$ cat src/rtl/branch_tag_allocator.sv
// Branch-stack tag allocator: hands one-hot checkpoint tags to dispatching
// branches, tracks older/younger dependencies between live slots, frees on
// correct resolve and bulk-frees the squashed subtree on a mispredict.
// Optional build macro: BRAT_ALLOC_STATS_EN adds stall/squash statistics counters.
module branch_tag_allocator #(
  parameter int unsigned BS_SIZE = 4,
  parameter int unsigned CNT_W   = $clog2(BS_SIZE + 1)
) (
  input  logic               clock,
  input  logic               reset,
  input  logic               alloc_req,
  output logic               alloc_grant,
  output logic               checkpoint_write,
  output logic [BS_SIZE-1:0] checkpoint_mask,
  output logic [BS_SIZE-1:0] cur_dep_mask,
  input  logic               resolve_valid,
  input  logic [BS_SIZE-1:0] resolve_mask,
  input  logic               resolve_mispredict,
  output logic [BS_SIZE-1:0] squash_mask,
  output logic               stall,
  output logic [CNT_W-1:0]   free_count
`ifdef BRAT_ALLOC_STATS_EN
  ,
  output logic [31:0]        stat_stall_cycles,
  output logic [31:0]        stat_squashes,
  output logic [31:0]        stat_slots_squashed
`endif
);

  logic [BS_SIZE-1:0] busy_q, busy_d;
  logic [BS_SIZE-1:0] dep_q [BS_SIZE];
  logic [BS_SIZE-1:0] dep_d [BS_SIZE];

  logic               res_onehot;
  logic               res_valid;
  logic               mispredict_v;
  logic               correct_v;
  logic [BS_SIZE-1:0] clr_mask;
  logic [BS_SIZE-1:0] cand_oh;
  logic               cand_found;

  // Qualify the resolve: one-hot and pointing at a live slot, otherwise ignored.
  always_comb begin
    res_onehot   = (resolve_mask != '0) &&
                   ((resolve_mask & (resolve_mask - BS_SIZE'(1))) == '0);
    res_valid    = resolve_valid & res_onehot & (|(resolve_mask & busy_q));
    mispredict_v = res_valid & resolve_mispredict;
    correct_v    = res_valid & ~resolve_mispredict;
    clr_mask     = correct_v ? resolve_mask : '0;
  end

  // Lowest-index free slot in registered state (a slot freed this cycle is not a candidate).
  always_comb begin
    cand_oh    = '0;
    cand_found = 1'b0;
    for (int i = 0; i < BS_SIZE; i++) begin
      if (!busy_q[i] && !cand_found) begin
        cand_oh[i] = 1'b1;
        cand_found = 1'b1;
      end
    end
  end

  // Squash set: the mispredicted slot plus every live slot that depends on it.
  always_comb begin
    squash_mask = '0;
    for (int j = 0; j < BS_SIZE; j++) begin
      squash_mask[j] = mispredict_v &
                       (resolve_mask[j] | (busy_q[j] & (|(dep_q[j] & resolve_mask))));
    end
  end

  // Grant and status outputs; a squash blocks the wrong-path branch from allocating.
  always_comb begin
    stall            = &busy_q;
    alloc_grant      = alloc_req & ~stall & ~mispredict_v;
    checkpoint_write = alloc_grant;
    checkpoint_mask  = alloc_grant ? cand_oh : '0;
    cur_dep_mask     = busy_q;
    free_count       = '0;
    for (int i = 0; i < BS_SIZE; i++) begin
      free_count = free_count + CNT_W'(!busy_q[i]);
    end
  end

  // Next busy/dependency state from resolve, squash and grant.
  always_comb begin
    busy_d = (busy_q & ~clr_mask & ~squash_mask) | (alloc_grant ? cand_oh : '0);
    for (int j = 0; j < BS_SIZE; j++) begin
      dep_d[j] = dep_q[j] & ~clr_mask;
      if (clr_mask[j] || squash_mask[j]) begin
        dep_d[j] = '0;
      end
      if (alloc_grant && cand_oh[j]) begin
        dep_d[j] = busy_q & ~clr_mask;
      end
    end
  end

  // Slot state registers.
  always_ff @(posedge clock or negedge reset) begin
    if (!reset) begin
      busy_q <= '0;
      for (int j = 0; j < BS_SIZE; j++) begin
        dep_q[j] <= '0;
      end
    end else begin
      busy_q <= busy_d;
      for (int j = 0; j < BS_SIZE; j++) begin
        dep_q[j] <= dep_d[j];
      end
    end
  end

`ifdef BRAT_ALLOC_STATS_EN
  logic [31:0] sq_pop;

  // Number of slots killed this cycle.
  always_comb begin
    sq_pop = '0;
    for (int i = 0; i < BS_SIZE; i++) begin
      sq_pop = sq_pop + 32'(squash_mask[i]);
    end
  end

  // Free-running statistics counters, wrapping at 2^32.
  always_ff @(posedge clock or negedge reset) begin
    if (!reset) begin
      stat_stall_cycles   <= '0;
      stat_squashes       <= '0;
      stat_slots_squashed <= '0;
    end else begin
      if (alloc_req && stall) stat_stall_cycles <= stat_stall_cycles + 32'd1;
      if (mispredict_v)       stat_squashes     <= stat_squashes + 32'd1;
      stat_slots_squashed <= stat_slots_squashed + sq_pop;
    end
  end
`endif

endmodule

$ cat config.mk
export PLATFORM = asap7
export DESIGN_NAME = branch_tag_allocator
export DESIGN_NICKNAME = d
export VERILOG_FILES = /design/src/rtl/branch_tag_allocator.sv
export SDC_FILE = /design/constraint.sdc
export NUM_CORES = 1
export LEC_CHECK = 0
export BUFFER_PORTS_ARGS = -buffer_cell BUFx2_ASAP7_75t_R
export CELL_PAD_IN_SITES_DETAIL_PLACEMENT = 1
export CELL_PAD_IN_SITES_GLOBAL_PLACEMENT = 2
export CORE_UTILIZATION = 38
export CORNER = WC
export CTS_CLUSTER_DIAMETER = 8
export DETAILED_ROUTE_END_ITERATION = 16
export PLACE_DENSITY_LB_ADDON = 0.25
export SLEW_MARGIN = 5
export SYNTH_ARGS = -nofsm -noshare
export SYNTH_HDL_FRONTEND = slang
export SYNTH_SLANG_ARGS = --single-unit
export TNS_END_PERCENT = 5
$ cat constraint.sdc
# times in ps, capacitances in fF
create_clock -name clock -period 1215 [get_ports clock]
set_clock_uncertainty 20 [all_clocks]
set_input_delay 182.25 -clock clock [delete_from_list [all_inputs] [get_ports clock]]
set_output_delay 182.25 -clock clock [all_outputs]
set_load 3 [all_outputs]
## Word-level counts from Yosys, hierarchy flattened

Index checks and enable logic that the tools add are counted.
W data, S select, Z words.

- Output and inout bits: 18
- Flip-flop bits (word level): 20
- Memories kept: 0
- RAM bits: 0
- Latch bits: 0
- Memory bits (read-only): 0

- Add/sub/neg operators: 4
- Divide/modulo/power cells: 0
- $mul: 0
- Bitwise operators: 36
- Equal/unequal tests: 0
- Shift-type cells: 0
- Order comparisons: 0
- Reduce and logical (&&, ||, !) cells: 26
- Mux-type cells: 16

Operators by type and width:

| kind | number |
|---|---|
| $and A4 B4 Y4 | 12 |
| $mux W4 | 10 |
| $reduce_or A4 Y1 | 5 |
| $and A1 B1 Y1 | 14 |
| $logic_and A1 B1 Y1 | 8 |
| $not A4 Y4 | 2 |
| $logic_not A1 Y1 | 6 |
| $mux W1 | 6 |
| $logic_not A4 Y1 | 1 |
| $logic_or A1 B1 Y1 | 4 |
| $or A1 B1 Y1 | 4 |
| $or A4 B4 Y4 | 1 |
| $reduce_and A4 Y1 | 1 |
| $reduce_bool A4 Y1 | 1 |
| $sub A4 B1 Y4 const B | 1 |
| $add A2 B1 Y3 | 1 |
| $add A3 B1 Y3 | 1 |
| $not A1 Y1 | 3 |
| $add A1 B1 Y2 | 1 |

## Depth between registers and ports, before layout

- Word-level depth: 12
- Depth in mapped cells: 8
- Gate-level depth less buffers: 7

## Least setup slack after synthesis

OpenSTA, ideal clock, no wires.

- Path type: in2out
- From: input port resolve_mask[2]
- To: output port checkpoint_mask[3]
- Buffers on the path: 1
- Setup slack: 572.8 ps
- Stages on the path: 7
- Data arrival time: 440.0 ps
- Cell sequence: OR2x2 -> XNOR2x1 -> AND3x4 -> AND2x4 -> OR4x1 -> BUFx6f -> INVx2

- Word-level cells in the longest chain between the ends: 10

Ends and longest elaborated chain:

| item | line | text |
|---|---|---|
| start: declaration | 17 | `input logic [BS_SIZE-1:0] resolve_mask,` |
| $sub A4 B1 Y4 | 45 | `((resolve_mask & (resolve_mask - BS_SIZE'(1))) == '0);` |
| $and A4 B4 Y4 | 45 |  |
| $logic_not A4 Y1 | 45 |  |
| $logic_and A1 B1 Y1 | 44 | `res_onehot = (resolve_mask != '0) &&` |
| $and A1 B1 Y1 | 46 | `res_valid = resolve_valid & res_onehot & (\|(resolve_mask & busy_q));` |
| $and A1 B1 Y1 (*) | 46 |  |
| $and A1 B1 Y1 (*) | 47 | `mispredict_v = res_valid & resolve_mispredict;` |
| $not A1 Y1 (*) | 76 | `alloc_grant = alloc_req & ~stall & ~mispredict_v;` |
| $and A1 B1 Y1 (*) | 76 |  |
| $mux W4 (*) | 78 | `checkpoint_mask = alloc_grant ? cand_oh : '0;` |
| end: declaration | 14 | `output logic [BS_SIZE-1:0] checkpoint_mask,` |

Every way passes the cells marked *; elsewhere a longest branch is shown, timed or not.

## Final worst setup path

- From: register busy_q[3] (netlist: cur_dep_mask[3])
- To: output port checkpoint_mask[3]

- Word-level cells in the longest chain between the ends: 7

Ends and longest elaborated chain:

| item | line | text |
|---|---|---|
| start: declaration | 30 | `logic [BS_SIZE-1:0] busy_q, busy_d;` |
| start signal: assignment | 108 | `busy_q <= busy_d;` |
| $and A4 B4 Y4 | 46 |  |
| $reduce_or A4 Y1 | 46 |  |
| $and A1 B1 Y1 | 46 |  |
| $and A1 B1 Y1 | 47 |  |
| $not A1 Y1 | 76 |  |
| $and A1 B1 Y1 | 76 |  |
| $mux W4 (*) | 78 |  |

Marks and branches as above.

==> run summary <==
The run finished with clean final reports. After layout, the worst path uses 62.97% of the clock period. The number of cells on the worst reg-to-reg path is 6.

The horizontal die dimension is 8.685 um. The overflow left after global routing was 0; the routability-driven placement congestion ratio was 0.4994. For the pin with the worst max-slew slack, the measured transition is 201.0 ps. The power density of the placed cells works out to 4008 mW/mm^2.

Counting along the longest clock path gives a buffer depth of 2. Dividing the synthesized area by the synthesized cell count gives 0.1404 um^2. Setup repair after global routing left no endpoint under its margin. The number of synthesized register bits came out at 16. Cell with the biggest individual delay on the critical path: DFFASRHQNx1_ASAP7_75t_R.

Number of warnings reported in the yosys synthesis log: 1. Global routing used 6.744% of the available tracks. The total half-perimeter wirelength after legalization and detailed placement was 320.8 um; the count of antenna diodes in the layout was 0. In this run the static leakage power is 193.7 nW. The most common cell in the synthesized netlist is DFFASRHQNx1_ASAP7_75t_R. The path type of the worst setup path is register to output port. For the number of search-and-repair iterations in the first detailed-routing pass, the log shows 3.

Delay of the slowest cell on the worst path: 176 ps. The commonest cells after synthesis are DFFASRHQNx1_ASAP7_75t_R, OR2x2_ASAP7_75t_R. Path class of the lowest-slack min-delay path: register to register.

From synthesis to final layout, the design area changed by 20.00%. The count of buffer and inverter cells on the critical path was 3; the required time of the critical path was 1013 ps. In this run, CTS created clock tree buffers numbering 3.

OpenSTA, run right after detailed placement, puts the worst setup slack at 473.7 ps. The first global-routing pass estimated 637 um of wire. 27 I/O pins were placed. In this run, the number of DRC markers left after iteration 0 of detailed routing was 15. The worst-case IR drop observed on VDD is 0.5315 mV.

The number of max-cap violations is 0, and the routed wire length is 406 um. For this run, the leading register cell type out of synthesis is DFFASRHQNx1_ASAP7_75t_R. Synthesis produced 121 cells.

The logs give 1241 for the number of global-route vias before repair and 0 for the number of endpoints failing setup at the final stage. The logs give 1 for the level count of the clock H-tree and 33 for the number of distinct library cell variants in the gate-level netlist after synthesis. The count of buffers from port buffering was 26; the vias per cell was 6.308. Traced cell by cell, the critical path runs through INVx8 > AO22x2 > OA21x2 > AND2x4 > OR4x1 > INVx2 > BUFx2. The wire length per cell came out at 1.952 um. At the later pin of the worst-skew pair, clock insertion delay measures 63 ps.

The starting utilization of the core area was 39.47%. By area the synthesized netlist is led by DFFASRHQNx1_ASAP7_75t_R, AOI21x1_ASAP7_75t_R, OR2x2_ASAP7_75t_R, OAI21x1_ASAP7_75t_R, AND3x1_ASAP7_75t_R. For this run, design rule violations remaining after detail routing come to 0. Hold is met by 79.98 ps. The kind of end point of the critical path was an output port. The net count of the finished layout is 172. The die area was 75.43 um^2. The tools report the final count of hold timing violations as 0. Entering global routing, the biggest net connects 17 pins. The filler cell count is 308. The worst hold path stage count is 2.

In this run, post-CTS hold repair placed 0 buffers. Summing over every cut layer, the via total after detailed routing is 1312. Among cell families on the critical path, the largest total delay comes from flip-flops. In this run the core area contains 24 standard-cell rows. In the post-route analysis, the smallest setup slack over all paths is 450.0 ps.

Counting buffers and inverters, the worst setup path is 7 cells deep. For this run, global-route usage on M2 was measured as 15.39%. Buffers added to address setup during post-CTS repair amount to 0. For the total negative slack for setup checks, the log shows 0 ps.

The cell accounting for the most synthesized area is DFFASRHQNx1_ASAP7_75t_R. The data arrival time of the worst path is 563 ps, and the highest attainable clock frequency is 1307 MHz. TritonCTS built the clock tree. The tools report the buffer cell driving the clock tree root as BUFx2_ASAP7_75t_R. In the global route stage, M4 resource usage came out at 1.513%. The floorplan step defined a core boundary enclosing 43.04 um^2. The minimum clock period after layout works out to 765.0 ps. The startpoint type of the worst setup path is a register. The tools report the remaining antenna violation count after routing as 0.

The netlist area before placement was 16.99 um^2; the clock transition at the register clock pins on the worst setup and hold paths after CTS was 43 ps. Total number of clock tree sinks: 16. The number of max-slew violations in the final report was 0; the M3 track demand over resource was 13.72%. The top cell type's share of synthesized area is 35.71%. Gates resized during post-CTS repair numbered 0. Of all nets on the critical path, the largest fanout is 9. The highest-utilization routing layer at the global route stage was M2. Proportion of layout cells with a drive suffix above 1: 39.38%.

Summing the sequential cell areas from Yosys gives 35.71% of the chip area. The relative max-transition margin is 37.19%, and the die outline height is 8.685 um. Of all flip-flops after synthesis, the portion carrying an async set or reset was 100.0%.
[area by class of cell]
cell class,count,area (um^2),area share [%]
sequential,16,6.065,29.76
timing repair buffer,26,1.895,9.299
multi-input combinational,84,9.185,45.06
clock buffer,3,0.2187,1.073
tap,48,1.400,6.867
tie,16,0.6998,3.433
inverter,15,0.9185,4.506
[report_power, final]
part	leakage, nW	switching (mW)	internal (mW)	total (mW)
sequential	40.2	0.00688	0.0213	0.0282
combinational	151	0.0245	0.0232	0.0478
clock	2.83	0.00365	0.00200	0.00565
total	194	0.0350	0.0465	0.0817
[layout by cell type (no fill, tap or decap), drive strengths merged]
cell and count:
NOR2 4, OA222 4, BUF 29, OAI21 7
AND2 2, TIEHI 16, AO21 2, AND3 9
FA 1, AND4 6, OR3 8, AOI22 1
DFFASRHQN 16, OR4 3, NOR3 1, OA21 4
INV 15, AOI21 8, XNOR2 2, NAND2 8
OR2 10, XOR2 1, OAI22 1, AO22 2
[registers in the layout (all words and copies together), names as in the netlist]
signal / count
dep_q: 12
cur_dep_mask: 4
[cell families (layout without fill, tap and decap cells)]
logic type	after synthesis	after routing	synth area share (%)
compound gates	29	29	21.46
xor+xnor	3	3	2.918
fa+ha+maj	1	1	1.202
buf+inv	20	44	9.957
flops	16	16	35.71
other cells	1	16	0.2575
simple gates	51	51	28.50
[worst register-to-register path: stages, from the launching register on]
cell,delay (ps)
DFFASRHQNx1_ASAP7_75t_R,176
INVx8_ASAP7_75t_R,31
AO22x2_ASAP7_75t_R,48
OA21x2_ASAP7_75t_R,54
AND2x4_ASAP7_75t_R,40
OR4x1_ASAP7_75t_R,94
AOI21x1_ASAP7_75t_R,28
[worst paths after layout]
check                                           from                        end  slack [ps]
hold reg to reg                  dep_q[11]$_DFF_PN0_        dep_q[11]$_DFF_PN0_          80
hold / removal                   dep_q[11]$_DFF_PN0_        dep_q[11]$_DFF_PN0_          80
setup / recovery           cur_dep_mask[3]$_DFF_PN0_         checkpoint_mask[3]         450
min in group asynchronous                      reset         dep_q[8]$_DFF_PN0_         103
max in group asynchronous                      reset  cur_dep_mask[2]$_DFF_PN0_        1041
setup reg to reg           cur_dep_mask[3]$_DFF_PN0_         dep_q[1]$_DFF_PN0_         698
[metrics by stage]
stage	instance area, um^2	util [%]	std cells	power (mW)
floorplan	17.64	-	136	0.06826
CTS	20.38	47.36	208	0.08222
detailed placement	20.16	46.85	205	0.07671
global route	20.38	47.36	208	0.08487
finish	20.38	47.36	208	0.08170
global placement	20.16	46.85	205	0.07618
[layer usage]
layer	vias to the layer above	wire length, um
M1	481	-
M2	738	162
M3	79	202
M4	14	30
M5	0	11
M6	0	0
M7	-	0
No activity file was read; power rests on OpenSTA's default activity.
